`src/rtl/path_delay_tester.sv`:
```
// Launch/capture path delay tester: toggles a launch signal, samples the path
// output a programmable number of cycles later and counts mismatching trials.
module path_delay_tester #(
  parameter int CNT_W  = 16,
  parameter int DLY_W  = 4,
  parameter int SETTLE = 8
) (
  input  logic             clk,
  input  logic             rst,
  input  logic             start,
  input  logic [CNT_W-1:0] trials,
  input  logic [DLY_W-1:0] captureDelay,
  input  logic             pathResult,
  output logic             pathInput,
  output logic             busy,
  output logic             done,
  output logic [CNT_W-1:0] errorCount,
  output logic             lastSample
);

  typedef enum logic [2:0] {
    ST_IDLE    = 3'd0,
    ST_LAUNCH  = 3'd1,
    ST_WAIT    = 3'd2,
    ST_CAPTURE = 3'd3,
    ST_RECOVER = 3'd4,
    ST_DONE    = 3'd5
  } state_t;

  localparam logic [7:0] SETTLE_CNT = 8'(SETTLE);

  state_t           state_r;
  state_t           state_n;
  logic [CNT_W-1:0] trials_r;
  logic [DLY_W-1:0] delay_r;
  logic [DLY_W-1:0] wait_cnt_r;
  logic [7:0]       settle_cnt_r;
  logic             path_input_r;
  logic [CNT_W-1:0] error_count_r;
  logic             last_sample_r;
  logic             busy_r;
  logic             done_r;
  logic             accept_s;
  logic             busy_n;

  assign accept_s = start && (trials != {CNT_W{1'b0}});

  // Next-state decode
  always_comb begin
    state_n = state_r;
    case (state_r)
      ST_IDLE: begin
        if (accept_s) state_n = ST_LAUNCH;
        else          state_n = ST_IDLE;
      end
      ST_LAUNCH: begin
        if (delay_r != {DLY_W{1'b0}}) state_n = ST_WAIT;
        else                          state_n = ST_CAPTURE;
      end
      ST_WAIT: begin
        if (wait_cnt_r == DLY_W'(1)) state_n = ST_CAPTURE;
        else                         state_n = ST_WAIT;
      end
      ST_CAPTURE: state_n = ST_RECOVER;
      ST_RECOVER: begin
        if (settle_cnt_r == 8'd1) begin
          if (trials_r == CNT_W'(1)) state_n = ST_DONE;
          else                       state_n = ST_LAUNCH;
        end else begin
          state_n = ST_RECOVER;
        end
      end
      ST_DONE: state_n = ST_IDLE;
      default: state_n = ST_IDLE;
    endcase
  end

  assign busy_n = (state_n == ST_LAUNCH) || (state_n == ST_WAIT) ||
                  (state_n == ST_CAPTURE) || (state_n == ST_RECOVER);

  // State register with busy/done registered alongside it so they track the state exactly
  always_ff @(posedge clk or posedge rst) begin
    if (rst) begin
      state_r <= ST_IDLE;
      busy_r  <= 1'b0;
      done_r  <= 1'b0;
    end else begin
      state_r <= state_n;
      busy_r  <= busy_n;
      done_r  <= (state_n == ST_DONE);
    end
  end

  // Datapath: run parameters, counters, launch signal and capture/compare
  always_ff @(posedge clk or posedge rst) begin
    if (rst) begin
      trials_r      <= {CNT_W{1'b0}};
      delay_r       <= {DLY_W{1'b0}};
      wait_cnt_r    <= {DLY_W{1'b0}};
      settle_cnt_r  <= 8'd0;
      path_input_r  <= 1'b0;
      error_count_r <= {CNT_W{1'b0}};
      last_sample_r <= 1'b0;
    end else begin
      case (state_r)
        ST_IDLE: begin
          if (accept_s) begin
            trials_r      <= trials;
            delay_r       <= captureDelay;
            error_count_r <= {CNT_W{1'b0}};
          end
        end
        ST_LAUNCH: begin
          path_input_r <= ~path_input_r;
          wait_cnt_r   <= delay_r;
        end
        ST_WAIT: begin
          wait_cnt_r <= wait_cnt_r - DLY_W'(1);
        end
        ST_CAPTURE: begin
          // path_input_r still holds the value launched for this trial
          last_sample_r <= pathResult;
          settle_cnt_r  <= SETTLE_CNT;
          if (pathResult != path_input_r) error_count_r <= error_count_r + CNT_W'(1);
        end
        ST_RECOVER: begin
          settle_cnt_r <= settle_cnt_r - 8'd1;
          if (settle_cnt_r == 8'd1) trials_r <= trials_r - CNT_W'(1);
        end
        ST_DONE: begin
          trials_r <= trials_r;
        end
        default: begin
          trials_r <= trials_r;
        end
      endcase
    end
  end

  assign pathInput  = path_input_r;
  assign busy       = busy_r;
  assign done       = done_r;
  assign errorCount = error_count_r;
  assign lastSample = last_sample_r;

endmodule
```
`config.mk`:
```
export PLATFORM = asap7
export DESIGN_NAME = path_delay_tester
export DESIGN_NICKNAME = d
export VERILOG_FILES = /design/src/rtl/path_delay_tester.sv
export SDC_FILE = /design/constraint.sdc
export NUM_CORES = 1
export LEC_CHECK = 0
export BUFFER_PORTS_ARGS = -buffer_cell BUFx2_ASAP7_75t_R
export CAP_MARGIN = 15
export CORE_ASPECT_RATIO = 0.75
export CORE_MARGIN = 2.5
export CORE_UTILIZATION = 25
export CORNER = BC
export DETAILED_ROUTE_END_ITERATION = 6
export SLEW_MARGIN = 20
export SYNTH_ARGS = -nofsm -noshare
export SYNTH_HDL_FRONTEND = slang
export SYNTH_SLANG_ARGS = --single-unit
```
`constraint.sdc`:
```
# times in ps, capacitances in fF
create_clock -name clk -period 280 [get_ports clk]
set_input_delay 42 -clock clk [delete_from_list [all_inputs] [get_ports clk]]
set_output_delay 42 -clock clk [all_outputs]
set_load 2 [all_outputs]
```
==> run_results.csv <==
group,metric,value,unit
route,drc,0,
route,drtPass1Iterations,4,
grt,grt_pass1_vias,3232,
route,wl_per_cell,2.14,um
grt,grt.total_usage,3.70,%
cts,numClockSinks,55,
status,outcome,"complete, no violations",
grt,grt_max_degree,43,
logic_synthesis,ys_types,36,
route,wl,1130,um
cts,cts_tree,"done",
timing,rsz0062_at_grt,"no",
logic_synthesis,ys_ff_latch,55,
power,power.density,8180,nW/um^2
timing,slew_headroom,62.9,%
placement,dp_slack,40.1,ps
cts,htreeDepth,2,
cts,cts_buffers,5,
timing,max_freq,4010,MHz
finish,final_util,29.7,%
worst_setup_path,critPathLaunchType,"flip-flop",
cts,ctsResizeCount,0,
route,vias,3672,
cts,clk_latency,46,ps
timing,finalCritPeriodShare,89.0,%
logic_synthesis,netlist_area,49.3,um^2
floorplanning,coreArea,192,um^2
cts,root_buffer,"BUFx4",
logic_synthesis,yosysSeqAreaShare,42.3,%
timing,worst_pin_slew,119,ps
timing,tns,0,ps
timing,finalHoldViolCount,0,
placement,io_buffers,43,
grt,grtUsagem3,5.93,%
floorplanning,die_area,364,um^2
route,drt-initial-drc-count,107,
floorplanning,fp.dieW,21.2,um
floorplanning,initial_core_util,25.7,%
timing,finalSetupViolations,0,
worst_setup_path,path_class,"reg2reg",
grt,m2_usage,9.58,%
grt,grt.busiest_layer,"M2",
logic_synthesis,synthCells,349,
cts,post-cts-setup-buffers,0,
route,m3_length,461,um
finish,antenna_cells,0,
floorplanning,rows,44,
logic_synthesis,synthFlopType,"DFFASRHQNx1",
route,m4WireLength,132,um
logic_synthesis,avgSynthCellArea,0.141,um^2
timing,whs,8.56,ps
power,irDropWorstVdd,0.00428,V
floorplanning,die_h,17.2,um
timing,maxSlewViolCount,0,
grt,gr-total-overflow,0,
route,ant_nets,0,
worst_setup_path,end_kind,"flip-flop",
power,p_total,466,uW
timing,fin_ws,30.8,ps
grt,grtUsagem4,1.59,%
worst_setup_path,crit_arrival,283,ps
worst_setup_path,crit_fanout,18,
timing,layout_min_cycle_time,249,ps
finish,fin_nets,461,
floorplanning,ioPinCount,44,
cts,holdBufCountCts,0,
logic_synthesis,synth_async_sr_flop_share,100,%
route,vias_per_cell,6.98,
route,m2_length,492,um
timing,finClkSkew,3.90,ps
power,leakage,0.0298,uW
finish,syn_to_final_growth,15.5,%
cts,clk_pin_slew,24,ps
hold_path,hp-class,"in2reg",
placement,hpwlAfterDp,852,um
cts,cts_buffer_depth,2,
flow_run,maxCapViolCount,0,
placement,gp_congestion,0.548,
logic_synthesis,yosys_warnings,1,
finish,nFillCells,893,
finish,drive_gt1_share,27.2,%
grt,grt_pass1_wl,1760,um
worst_setup_path,crit_required,314,ps
==> cell usage in the layout, fill, tap and decap left out, drive strengths merged, types with 14 or more instances in the layout <==
master     synthesis  routed
AND2              20      20
AND3              16      16
AO21              17      17
AO32              14      14
BUF               21      53
DFFASRHQN         55      55
INV               57      60
NAND2             14      14
OR3               14      14
TIEHI              1      55
==> Yosys cell counts (2+ instances only) <==
library cell / number / area, um^2
AND2x2: 20 / 1.75
OA211x2: 4 / 0.467
AO32x1: 14 / 1.63
OR5x1: 5 / 0.583
AND4x1: 8 / 0.816
AOI211x1: 5 / 0.875
NAND2x2: 2 / 0.292
OAI21x1: 9 / 1.05
OA21x2: 12 / 1.22
AO21x1: 17 / 1.49
AOI21x1: 6 / 0.700
AND5x2: 2 / 0.583
OR4x1: 9 / 0.919
OAI22x1: 5 / 0.729
OR2x2: 11 / 0.962
AND5x1: 6 / 0.700
NOR2x1: 2 / 0.175
INVx1: 57 / 2.49
BUFx2: 12 / 0.875
AO22x1: 6 / 0.787
NAND3x1: 3 / 0.481
NAND2x1: 12 / 1.05
DFFASRHQNx1: 55 / 20.8
XNOR2x1: 3 / 0.525
XNOR2x2: 9 / 1.44
BUFx3: 7 / 0.612
AOI22x1: 11 / 1.60
AND3x1: 16 / 1.40
OR3x1: 14 / 1.22
==> stage by stage <==
stage	cell area, um^2	cells
finish	57.0	526
global route	57.0	526
CTS	57.0	526
detailed placement	56.2	518
global placement	56.2	518
floorplan	51.7	403
==> registers in the layout, indices dropped and copies added, names as in the netlist <==
name and flops:
busy 1, delay_r 4, done 1, errorCount 16, lastSample 1, pathInput 1
settle_cnt_r 8, state_r 3, trials_r 16, wait_cnt_r 4
==> path summary, 6_finish.rpt <==
path / startpoint / to / slack, ps / cells after the start
setup / recovery: state_r[2] / trials_r[3] / 31 / 5
hold / removal: trials[1] / trials_r[1] / 9 / 3
setup reg to reg: state_r[2] / trials_r[3] / 31 / 5
hold reg to reg: trials_r[11] / trials_r[11] / 44 / 1
max in group asynchronous: rst / state_r[0] / 189 / 3
min in group asynchronous: rst / errorCount[2] / 21 / 2
==> layout make-up <==
type / count / area, um^2 / share of cell area (%)
clock inverter: 3 / 0.277 / 0.486
timing repair buffer: 48 / 3.69 / 6.48
tie: 55 / 2.41 / 4.22
multi-input combinational: 215 / 24.2 / 42.4
inverter: 57 / 2.49 / 4.38
clock buffer: 5 / 0.510 / 0.896
tap: 88 / 2.57 / 4.50
sequential: 55 / 20.8 / 36.6
==> metal layers <==
layer	up-vias	part of all wire, %
M1	1344	-
M2	2044	44
M3	246	41
M4	36	12
M5	2	3.5
M6	0	0
M7	-	0
==> where the power goes <==
group | leakage, uW | switching [uW] | total [uW] | internal [uW]
Clock | 0.000593 | 104 | 155 | 51.5
Sequential | 0.00624 | 11.6 | 232 | 220
Combinational | 0.0230 | 41.9 | 78.9 | 36.9
==> worst max-delay path, stage by stage (launching register included) <==
cell and delay, ps:
DFFASRHQNx1 58, INVx1 32, AND2x2 39, NAND2x2 27
NAND2x2 40, AO22x1 27
==> cell families after synthesis <==
kind of cell | after synthesis | synth area share (%)
AO/OA/AOI/OAI | 91 | 22.2
AND/OR/NAND/NOR | 111 | 22.5
XOR/XNOR | 13 | 4.32
other | 1 | 0.0887
buffers and inverters | 78 | 8.60
flip-flops | 55 | 42.3
(Power assumes the default switching activity.)
